### src/rtl/intmul_pkg.sv
// Shared constants and types for the 32x32 integer multiplier, its result
// buffer and their testbenches.
package intmul_pkg;

  localparam int OPND_W           = 32;
  localparam int PROD_W           = 64;
  localparam int RESBUF_DEPTH_DEF = 4;

  typedef logic [PROD_W-1:0] prod_t;

endpackage

### src/rtl/intmul_credit_ctr.sv
// Issue-credit counter: tracks operations in flight inside the multiplier and
// grants issue only when every in-flight product is guaranteed a FIFO slot.
module intmul_credit_ctr
  import intmul_pkg::*;
#(
  parameter int DEPTH = RESBUF_DEPTH_DEF
) (
  input  logic                         clk,
  input  logic                         reset,
  input  logic                         issue,
  input  logic                         commit,
  input  logic [$clog2(DEPTH+1)-1:0]   occ,
  output logic                         issue_ok,
  output logic                         inf_zero
);

  localparam int CW = $clog2(DEPTH+1);
  localparam logic [CW-1:0] INF_MAX   = CW'(DEPTH);
  localparam logic [CW:0]   DEPTH_EXT = (CW+1)'(DEPTH);

  logic [CW-1:0] inf;

  always_ff @(posedge clk or negedge reset) begin
    if (!reset) begin
      inf <= '0;
    end else if (issue && !commit && inf != INF_MAX) begin
      inf <= inf + 1'b1;
    end else if (commit && !issue && inf != '0) begin
      inf <= inf - 1'b1;
    end
  end

  // Extra bit so occ + inf cannot wrap before the compare.
  assign issue_ok = ({1'b0, occ} + {1'b0, inf}) < DEPTH_EXT;
  assign inf_zero = (inf == '0);

endmodule

### src/rtl/intmul_result_buffer.sv
// Product FIFO between the multiplier and its consumer, with issue credits.
// Define INTMUL_RESBUF_BYPASS_EN for a same-cycle empty-FIFO bypass path.
module intmul_result_buffer
  import intmul_pkg::*;
#(
  parameter int DEPTH  = RESBUF_DEPTH_DEF,
  parameter int PROD_W = intmul_pkg::PROD_W
) (
  input  logic                       clk,
  input  logic                       reset,
  input  logic                       issue,
  output logic                       issue_ok,
  input  logic                       commit,
  input  logic [PROD_W-1:0]          longP,
  output logic                       res_val,
  input  logic                       res_rdy,
  output logic [PROD_W-1:0]          res,
  output logic [$clog2(DEPTH+1)-1:0] count,
  output logic                       err
);

  localparam int CW = $clog2(DEPTH+1);
  localparam int PW = (DEPTH > 1) ? $clog2(DEPTH) : 1;
  localparam logic [CW-1:0] OCC_FULL = CW'(DEPTH);
  localparam logic [PW-1:0] PTR_LAST = PW'(DEPTH-1);

  logic [PROD_W-1:0] mem [DEPTH];
  logic [PW-1:0]     wp, rp;
  logic [CW-1:0]     occ;
  logic              fifo_empty, fifo_full, fifo_pop, push, bypass_take;
  logic              inf_zero, err_set;

  intmul_credit_ctr #(.DEPTH(DEPTH)) u_credit (
    .clk      (clk),
    .reset    (reset),
    .issue    (issue),
    .commit   (commit),
    .occ      (occ),
    .issue_ok (issue_ok),
    .inf_zero (inf_zero)
  );

  assign fifo_empty = (occ == '0);
  assign fifo_full  = (occ == OCC_FULL);
  assign fifo_pop   = !fifo_empty && res_rdy;

`ifdef INTMUL_RESBUF_BYPASS_EN
  assign bypass_take = fifo_empty && commit && res_rdy;
  assign res_val     = !fifo_empty || commit;
  assign res         = !fifo_empty ? mem[rp] : (commit ? longP : '0);
`else
  assign bypass_take = 1'b0;
  assign res_val     = !fifo_empty;
  assign res         = fifo_empty ? '0 : mem[rp];
`endif

  // A full FIFO still accepts a commit when the head leaves on the same edge.
  assign push    = commit && !bypass_take && (!fifo_full || fifo_pop);
  assign err_set = (issue && !issue_ok) || (commit && inf_zero) ||
                   (commit && fifo_full && !fifo_pop);

  always_ff @(posedge clk) begin
    if (push) begin
      mem[wp] <= longP;
    end
  end

  always_ff @(posedge clk or negedge reset) begin
    if (!reset) begin
      wp  <= '0;
      rp  <= '0;
      occ <= '0;
      err <= 1'b0;
    end else begin
      if (push) begin
        wp <= (wp == PTR_LAST) ? '0 : wp + 1'b1;
      end
      if (fifo_pop) begin
        rp <= (rp == PTR_LAST) ? '0 : rp + 1'b1;
      end
      case ({push, fifo_pop})
        2'b10:   occ <= occ + 1'b1;
        2'b01:   occ <= occ - 1'b1;
        default: occ <= occ;
      endcase
      if (err_set) begin
        err <= 1'b1;
      end
    end
  end

  assign count = occ;

endmodule

### config.mk
export PLATFORM = ihp-sg13g2
export DESIGN_NAME = intmul_result_buffer
export DESIGN_NICKNAME = d
export VERILOG_FILES = /design/src/rtl/intmul_pkg.sv /design/src/rtl/intmul_credit_ctr.sv /design/src/rtl/intmul_result_buffer.sv
export SDC_FILE = /design/constraint.sdc
export NUM_CORES = 1
export LEC_CHECK = 0
export BUFFER_PORTS_ARGS = -buffer_cell sg13g2_buf_4
export CELL_PAD_IN_SITES_DETAIL_PLACEMENT = 2
export CELL_PAD_IN_SITES_GLOBAL_PLACEMENT = 2
export CORE_AREA = 18 18 319 202
export CTS_BUF_LIST = sg13g2_buf_2 sg13g2_buf_4 sg13g2_buf_8
export CTS_CLUSTER_SIZE = 8
export DETAILED_ROUTE_END_ITERATION = 12
export DIE_AREA = 0 0 337 220
export GPL_ROUTABILITY_DRIVEN = 0
export HOLD_SLACK_MARGIN = 0.05
export PLACE_DENSITY = 0.77
export SLEW_MARGIN = 0
export SYNTH_ARGS = -nofsm -noshare
export SYNTH_HDL_FRONTEND = slang
export SYNTH_HIERARCHICAL = 1
export SYNTH_SLANG_ARGS = --single-unit
### constraint.sdc
create_clock -name clk -period 1.2 [get_ports clk]
set_clock_uncertainty 0.15 [all_clocks]
set_input_delay 0.18 -clock clk [delete_from_list [all_inputs] [get_ports clk]]
set_output_delay 0.18 -clock clk [all_outputs]
set_load 0.01 [all_outputs]
==> impl_metrics.ini, run 1 <==
[run_status]
outcome = complete, but fails checks
violations = setup timing

[worst_setup_path]
critPathRequiredTime_ns = 0.87
crit_family = buffers and inverters
r2r-start = count[2]
critPathMostFrequentCell = buf_16
r2r_cells = 9
path_class = reg2out
cp_max_fo = 8
path_cells = buf_16, buf_8, buf_16, mux4_1, nor2b_2, buf_4
cp-start-kind = flop
rrSetupSlack_ns = -0.19
critPathArrivalTime_ns = 1.17
reg2reg_to = mem[3][35]
path_buf_inv = 4
crit_path_top_delay_cell = dfrbpq_2
slowest_delay_ns = 0.22
endpoint_kind = output pin

[hold_path]
hold_path_depth = 4
min_from = commit
hold_path_end = err
hold_path_class = in2reg

[global_route]
grt_pass1_wl_mm = 69.9
grt_usage_pct = 8.10
grt_max_degree = 9
antenna_found_initial = 0
grt_pass1_vias = 9168
gr-total-overflow = 0

[floorplanning]
coreArea_mm2 = 0.0545
taps = 0
fp.dieH_um = 220
die-width_um = 337
dieArea_mm2 = 0.0741
rows = 48
ios = 139
start_util_pct = 41.5

[clock_tree]
clk_path_buf_depth = 3
cts_tree = done
insertion_delay_ns = 0.29
clk_pin_slew_ns = 0.03
cts_buffers = 43
h-tree-depth = 3
clock-sinks = 267
root_buffer = buf_8

[route]
postRouteWirelength_mm = 45.9
drc_errors = 0
first_pass_iters = 4
metal3_length_mm = 20.7
antenna_left = 0
metal4WireLength_um = 112
drt-metal2-wl_mm = 25.0
drt_iter0_markers = 214
vias = 7640
wire_per_inst_um = 33.6
via_per_inst = 5.59

[layout]
antenna_cells = 0
drive_gt1_share_pct = 28.8
fill_cells = 2769
final_util_pct = 58.7
area_growth_pct = 41.3
fin_nets = 1430

[power_and_ir_drop]
seqPwrFrac_pct = 45.0
combPwrFrac_pct = 42.9
clock_power_share_pct = 12.1
power_density_mw_per_mm2 = 1380
swShare_pct = 22.6
internal-power_mw = 34.2
switching_power_mw = 9.97
total_power_mw = 44.2
power_leakage_nw = 1730
peakVddDrop_mv = 22.1

[synth]
synth_top_area_cell = dfrbpq_1
syn-cell-area_mm2 = 0.0226
synth.distinct_cells = 34
ys_seq_area_share_pct = 57.8
yosys-top-cells-count = dfrbpq_1, mux2_1, nor2b_1
synth-seq-cells = 267
synth.avg_cell_area_um2 = 29.2
synthTopCellsByArea = dfrbpq_1, mux2_1, mux4_1, buf_8, nor2b_1
synth_most_common_cell = dfrbpq_1
syn_inst = 775
synth_ff_type = dfrbpq_1
synth_top_area_share_pct = 57.8
yosysWarnings = 4

[sta]
tightest_slew_ns = 0.199
hold_viol_final = 0
final.min_clock_period_ns = 1.50
fmaxAchievable_ghz = 0.665
timing.hold.ws_ns = 0.101
finalCritPeriodShare_pct = 125
fin_setup_tns_ns = -52.36
fin_ws_ns = -0.303
drv_fanout = 0
finalSetupViolations = 325
max_slew_margin_pct = 92.0
slew_violations = 0
grt_setup_unrepaired = true

[run]
drv_cap = 0

[placed_design]
io_buffers = 138
hpwlAfterDp_mm = 32.7
dpl_worst_slack_ns = -0.160
-- flip-flops by register name, indices dropped and copies added (netlist names) --
name,cells
rp,2
mem,256
wp,2
err,1
u_credit/inf,3
count,3
-- routing by layer --
layer | vias to the layer above | GRT usage (%) | part of all wire (%)
Metal3 | 18 | 13.8 | 45
Metal1 | 4053 | - | -
Metal4 | 0 | 0 | 0.24
Metal2 | 3569 | 19.1 | 55
Metal5 | - | 0 | 0
-- what timing repair did --
item,in CTS,in global routing
pin swaps,2,8
endpoints found under the hold margin,263,0
hold buffers,67,0
resized for setup,183,47
setup buffers,18,6
gates cloned,0,0
setup endpoints to repair,305,326
-- power groups by stage --
stage	logic [mW]	registers, mW	clock network (mW)
after CTS	18.4	19.9	5.43
final	18.9	19.9	5.36
after global placement	15.1	19.8	0
after global routing	20.1	20.3	5.74
after detailed placement	15.3	19.9	0
after floorplan	9.90	19.2	0
-- cell usage in the layout, fill, tap and decap left out, drive strengths merged, types with 2 or more instances in the layout --
cell	Yosys	layout
xor2	5	5
o21ai	6	6
tiehi	1	256
mux4	64	64
nand2	5	5
xnor2	2	2
a22oi	2	2
inv	4	5
dfrbpq	267	267
dlygate4sd3	0	67
a221oi	2	2
nor2	7	7
and2	4	4
nand2b	2	2
nor3	6	6
nand3	3	3
nor2b	71	71
a21oi	6	6
mux2	257	257
buf	56	324
-- how the worst max path moves through the flow --
stage,start,endpoint,slack [ns],cells past startpoint
3_5_place_dp,commit,mem[1][35],-0.16,7
3_3_place_gp,commit,mem[1][45],-0.11,7
5_1_grt,count[2],res[30],-0.41,7
6_report,rp[0],res[10],-0.30,6
4_1_cts,rp[0],res[30],-0.35,5
2_1_floorplan,count[2],mem[0][0],-0.07,7
-- stage by stage --
step / std cells / cell area [µm²]
final: 1366 / 32000
after global routing: 1366 / 32000
after CTS: 1362 / 31600
after detailed placement: 1228 / 27300
after global placement: 1228 / 27300
after floorplan: 1030 / 24500
-- logic make-up (layout without fill, tap and decap cells) --
| group | after synthesis | count (layout) | synth area share [%] |
|---|---|---|---|
| xor+xnor | 7 | 7 | 0.449 |
| mux | 321 | 321 | 31.4 |
| compound gates | 16 | 16 | 0.729 |
| simple gates | 103 | 103 | 4.21 |
| flops | 267 | 267 | 57.8 |
| other cells | 1 | 256 | 0.0321 |
| buf+inv | 60 | 396 | 5.39 |
-- area by class of cell --
cell class	instances	area [µm²]	area share [%]
clock buffers	49	1160	3.61
clock inverters	1	10.9	0.0340
inverters	4	34.5	0.108
multi-input cells	447	8580	26.8
flip-flops and latches	267	13100	40.9
tie cells	256	1860	5.81
repair buffers	342	7260	22.7
-- worst register-to-register path, stage delays in order (launching register included) --
cell and delay, ns:
dfrbpq_2 0.19, buf_1 0.06, nor2b_2 0.08, buf_2 0.08, a21oi_2 0.08, buf_2 0.10
and2_2 0.16, buf_16 0.11, buf_16 0.09, mux2_1 0.16
(Power assumes the default switching activity.)
==> run 2, diff against run 1 <==
--- a/config.mk
+++ b/config.mk
@@ -5,17 +5,19 @@
 export SDC_FILE = /design/constraint.sdc
 export NUM_CORES = 1
 export LEC_CHECK = 0
+export ABC_AREA = 1
 export BUFFER_PORTS_ARGS = -buffer_cell sg13g2_buf_4
 export CELL_PAD_IN_SITES_DETAIL_PLACEMENT = 2
 export CELL_PAD_IN_SITES_GLOBAL_PLACEMENT = 2
-export CORE_AREA = 18 18 319 202
+export CORE_AREA = 18 18 355 224
 export CTS_BUF_LIST = sg13g2_buf_2 sg13g2_buf_4 sg13g2_buf_8
 export CTS_CLUSTER_SIZE = 8
 export DETAILED_ROUTE_END_ITERATION = 12
-export DIE_AREA = 0 0 337 220
+export DIE_AREA = 0 0 373 242
 export GPL_ROUTABILITY_DRIVEN = 0
 export HOLD_SLACK_MARGIN = 0.05
-export PLACE_DENSITY = 0.77
+export PLACE_DENSITY = 0.76
+export REMOVE_ABC_BUFFERS = 1
 export SLEW_MARGIN = 0
 export SYNTH_ARGS = -nofsm -noshare
 export SYNTH_HDL_FRONTEND = slang
==> impl_metrics.ini, run 2 <==
[run_status]
outcome = complete, but fails checks
violations = setup timing

[clock_tree]
h-tree-depth = 3
clock-sinks = 267
insertion_delay_ns = 0.30
cts_tree = done
cts_buffers = 43
clk_path_buf_depth = 3
clk_pin_slew_ns = 0.04
root_buffer = buf_8

[placed_design]
placedCellCount = 2014
hpwlAfterDp_mm = 44.6
io_buffers = 138
dpl-instance-area_mm2 = 0.0301

[sta]
finalSetupViolations = 328
fmaxAchievable_ghz = 0.639
final.min_clock_period_ns = 1.56
tightest_slew_ns = 0.256
slew_violations = 0
fin_ws_ns = -0.364
grt_setup_unrepaired = true
max_slew_margin_pct = 89.8
finalCritPeriodShare_pct = 130
hold_viol_final = 0
drv_fanout = 0

[floorplanning]
rows = 54
fp.dieH_um = 242
die-width_um = 373
start_util_pct = 36.5
taps = 0
coreArea_mm2 = 0.0687
ios = 139
dieArea_mm2 = 0.0903

[synth]
synth_most_common_cell = o21ai_1
synth_top_area_cell = dfrbpq_1
syn-cell-area_mm2 = 0.0250
syn_inst = 1485
synth_ff_type = dfrbpq_1
synthTopCellsByArea = dfrbpq_1, o21ai_1, nand2_1, nand2b_1, nand2_2
synth.avg_cell_area_um2 = 16.9
ys_seq_area_share_pct = 52.2
yosysWarnings = 4
synth.distinct_cells = 27
synth-seq-cells = 267
yosys-top-cells-count = o21ai_1, dfrbpq_1, nand2_1
synth_top_area_share_pct = 52.2

[route]
antenna_left = 0
postRouteWirelength_mm = 67.8
vias = 12000
first_pass_iters = 4
via_per_inst = 5.48
drt_iter0_markers = 545
drc_errors = 0
wire_per_inst_um = 30.9

[layout]
antenna_cells = 0
regMostFlops = mem
area_growth_pct = 53.2
final_util_pct = 55.9
layout_common_cells = o21ai_1, dfrbpq_1, tiehi
final_common_cell = o21ai_1
fin_nets = 2259
largest_register_ffs = 256
final_area_mm2 = 0.0384
drive_gt1_share_pct = 33.0
fin_cells = 2195

[worst_setup_path]
critPathArrivalTime_ns = 1.23
cp-start-kind = flop
cp_max_fo = 8
path_class = reg2out
critPathRequiredTime_ns = 0.87
r2r_cells = 11
endpoint_kind = output pin

[power_and_ir_drop]
power_leakage_nw = 2260
peakVddDrop_mv = 22.4
total_power_mw = 48.8
power_density_mw_per_mm2 = 1270

[global_route]
antenna_found_initial = 0
gr-total-overflow = 0
grt_pass1_wl_mm = 99.1
grt_max_degree = 9
grt_pass1_vias = 13500
grt_usage_pct = 9.27

[run]
drv_cap = 0

[hold_path]
hold_path_class = in2reg
hold_path_depth = 5
==> run 2: worst max-delay path, stage by stage, from the launching register on <==
cell,delay [ns]
dfrbpq_2,0.23
inv_2,0.07
buf_8,0.11
buf_4,0.10
nand2b_1,0.05
nand3_1,0.17
a21oi_2,0.10
buf_4,0.10
==> run 2: logic make-up after synthesis <==
| group | count (synthesis) | share of synthesized area (%) |
|---|---|---|
| simple gates | 500 | 17.7 |
| compound gates | 455 | 17.4 |
| flops | 267 | 52.2 |
| buf+inv | 255 | 12.2 |
| xor+xnor | 7 | 0.406 |
| other cells | 1 | 0.0290 |
==> run 2: repair_timing <==
item | CTS | global route
hold endpoints to repair | 263 | 0
setup endpoints to repair | 308 | 329
hold buffers | 66 | 0
setup buffers | 53 | 25
pin swaps | 58 | 78
gates resized for setup | 418 | 147
==> run 2: path summary, 6_finish.rpt <==
kind                       startpoint  slack [ns]          to
max                             rp[0]       -0.36      res[4]
min                           res_rdy        0.12         err
max reg2reg                  count[0]       -0.32  mem[2][22]
min reg2reg                mem[0][30]        0.13  mem[0][30]
max in group asynchronous       reset        0.36       wp[0]
min in group asynchronous       reset        0.30         err
==> run 2: per-layer routing <==
| layer | wire length, µm | vias up | part of all wire [%] | GRT usage [%] |
|---|---|---|---|---|
| Metal1 | - | 6246 | - | - |
| Metal2 | 39700 | 5651 | 59 | 23.7 |
| Metal3 | 27000 | 122 | 40 | 14.2 |
| Metal4 | 1060 | 0 | 1.6 | 0.0942 |
| Metal5 | 0 | - | 0 | 0 |
==> run 2: report_power, final <==
part	internal [mW]	switching (mW)
Sequential	17.8	1.56
Combinational	13.8	10.1
Clock	3.02	2.49
Total	34.6	14.2
==> run 2: per-stage QoR <==
step           hold WS, ns  TNS (ns)  setup slack [ns]
2_1_floorplan        0.116   -885.25             -3.32
3_3_place_gp         0.124    -22.28            -0.215
3_5_place_dp         0.127    -31.15            -0.220
4_1_cts             0.0839    -55.71            -0.384
5_1_grt              0.104   -108.55            -0.484
6_report             0.116    -76.46            -0.364
==> run 2: final cells by class <==
class,instances,area [µm²]
inverters,144,804
clock inverters,1,10.9
flip-flops and latches,267,13100
repair buffers,516,11900
multi-input cells,962,9580
fillers,3959,30300
tie cells,256,1860
clock buffers,49,1160
==> run 3, diff against run 2 <==
--- a/config.mk
+++ b/config.mk
@@ -10,14 +10,13 @@
 export CELL_PAD_IN_SITES_DETAIL_PLACEMENT = 2
 export CELL_PAD_IN_SITES_GLOBAL_PLACEMENT = 2
 export CORE_AREA = 18 18 355 224
-export CTS_BUF_LIST = sg13g2_buf_2 sg13g2_buf_4 sg13g2_buf_8
+export CTS_BUF_LIST = sg13g2_buf_8
 export CTS_CLUSTER_SIZE = 8
 export DETAILED_ROUTE_END_ITERATION = 12
 export DIE_AREA = 0 0 373 242
 export GPL_ROUTABILITY_DRIVEN = 0
 export HOLD_SLACK_MARGIN = 0.05
 export PLACE_DENSITY = 0.76
-export REMOVE_ABC_BUFFERS = 1
 export SLEW_MARGIN = 0
 export SYNTH_ARGS = -nofsm -noshare
 export SYNTH_HDL_FRONTEND = slang
==> impl_metrics.ini, run 3 (synthesis results as in run 2) <==
[run_status]
outcome = complete, but fails checks
violations = setup timing

[layout]
area_growth_pct = 51.4
regMostFlops = mem
fin_cells = 2210
largest_register_ffs = 256
antenna_cells = 0
drive_gt1_share_pct = 30.3
final_util_pct = 55.2
final_area_mm2 = 0.0379
final_common_cell = o21ai_1
fill_cells = 3954
layout_common_cells = o21ai_1, dfrbpq_1, tiehi
fin_nets = 2273

[clock_tree]
clk_pin_slew_ns = 0.04
clk_path_buf_depth = 3
h-tree-depth = 3
cts_tree = done
root_buffer = buf_8
insertion_delay_ns = 0.31
cts_buffers = 43
clock-sinks = 267

[floorplanning]
fp.dieH_um = 242
coreArea_mm2 = 0.0687
die-width_um = 373
dieArea_mm2 = 0.0903
ios = 139
taps = 0
rows = 54
start_util_pct = 36.5

[route]
drt-metal2-wl_mm = 43.0
via_per_inst = 5.61
first_pass_iters = 4
metal4WireLength_um = 961
drc_errors = 0
vias = 12400
drt_iter0_markers = 620
antenna_left = 0
postRouteWirelength_mm = 73.5
wire_per_inst_um = 33.2
metal3_length_mm = 29.5

[power_and_ir_drop]
power_leakage_nw = 2290
peakVddDrop_mv = 19.7
power_density_mw_per_mm2 = 1290
total_power_mw = 48.8

[worst_setup_path]
critPathArrivalTime_ns = 1.29
cp-start-kind = flop
rrSetupSlack_ns = -0.41
cp_max_fo = 8
r2r-start = count[0]
endpoint_kind = output pin
reg2reg_to = mem[1][2]
path_class = reg2out
setup.worst_path.start = rp[0]
critPathRequiredTime_ns = 0.87
r2r_cells = 12

[global_route]
grt_pass1_vias = 13400
grt_max_degree = 9
antenna_found_initial = 0
grt_pass1_wl_mm = 99.0
gr-total-overflow = 0
grt_usage_pct = 9.27

[sta]
slew_violations = 0
grt_setup_unrepaired = true
timing.hold.ws_ns = 0.138
fmaxAchievable_ghz = 0.619
tightest_slew_ns = 0.277
fin_ws_ns = -0.416
fin_setup_tns_ns = -97.55
finalCritPeriodShare_pct = 135
drv_fanout = 0
max_slew_margin_pct = 89.0
hold_viol_final = 0
finalSetupViolations = 330
final.min_clock_period_ns = 1.62

[placed_design]
dpl_worst_slack_ns = -0.283
placedCellCount = 2026
hpwlAfterDp_mm = 45.2
io_buffers = 138
dpl-instance-area_mm2 = 0.0307

[hold_path]
hold_path_end = mem[1][46]
hold_path_depth = 2
min_from = mem[1][46]
hold_path_class = reg2reg

[run]
drv_cap = 0
[run 3: cell count changes in the layout (fill, tap and decap cells not counted), moves of 2 or more]
| cell | change |
|---|---|
| buf_8 | -9 |
| buf_16 | -7 |
| nor2_1 | +2 |
| nand2_2 | -29 |
| buf_1 | +27 |
| nor2_2 | -2 |
| nand2_1 | +29 |
| inv_2 | -2 |
| inv_1 | +2 |
| a21oi_1 | +8 |
| a21oi_2 | -8 |
| buf_2 | +2 |
[run 3: critical path: stages, from the launching register on]
cell and delay, ns:
dfrbpq_2 0.23, buf_8 0.12, buf_16 0.09, buf_1 0.08, nand2b_1 0.07, nand3_1 0.15
a21oi_1 0.12, buf_4 0.12
[run 3: worst max-delay path by stage]
stage                       endpoint  cells past startpoint
after floorplan           mem[2][10]                      9
after global placement        res[3]                      7
after CTS                    res[47]                      8
final                        res[21]                      7
after global routing         res[23]                      7
after detailed placement     res[47]                      8
[run 3: area by class of cell]
type,count,area (µm²),area share (%)
clock buffer,50,1180,3.11
clock inverter,1,7.26,0.0191
inverter,144,804,2.12
multi-input combinational,962,9420,24.8
sequential,267,13100,34.5
tie,256,1860,4.90
timing repair buffer,530,11600,30.5
[run 3: power breakdown]
part           total, mW  internal [mW]  switching [mW]
Sequential          19.3           17.7            1.60
Clock               5.60           3.07            2.52
Combinational       23.9           13.4            10.5
[run 3: timing repair]
| action | in CTS | in global routing |
|---|---|---|
| gates resized for setup | 237 | 194 |
| pin swaps | 53 | 41 |
| setup buffers | 30 | 46 |
| endpoints found under the hold margin | 267 | 0 |
| cloned | 0 | 0 |
| hold buffers | 67 | 0 |
| setup endpoints to repair | 307 | 332 |
[run 3: layer usage]
layer	track usage, %	vias to the layer above	share of wire [%]
Metal5	0	-	0
Metal2	23.4	5990	59
Metal3	14.5	139	40
Metal1	-	6264	-
Metal4	0.0801	0	1.3
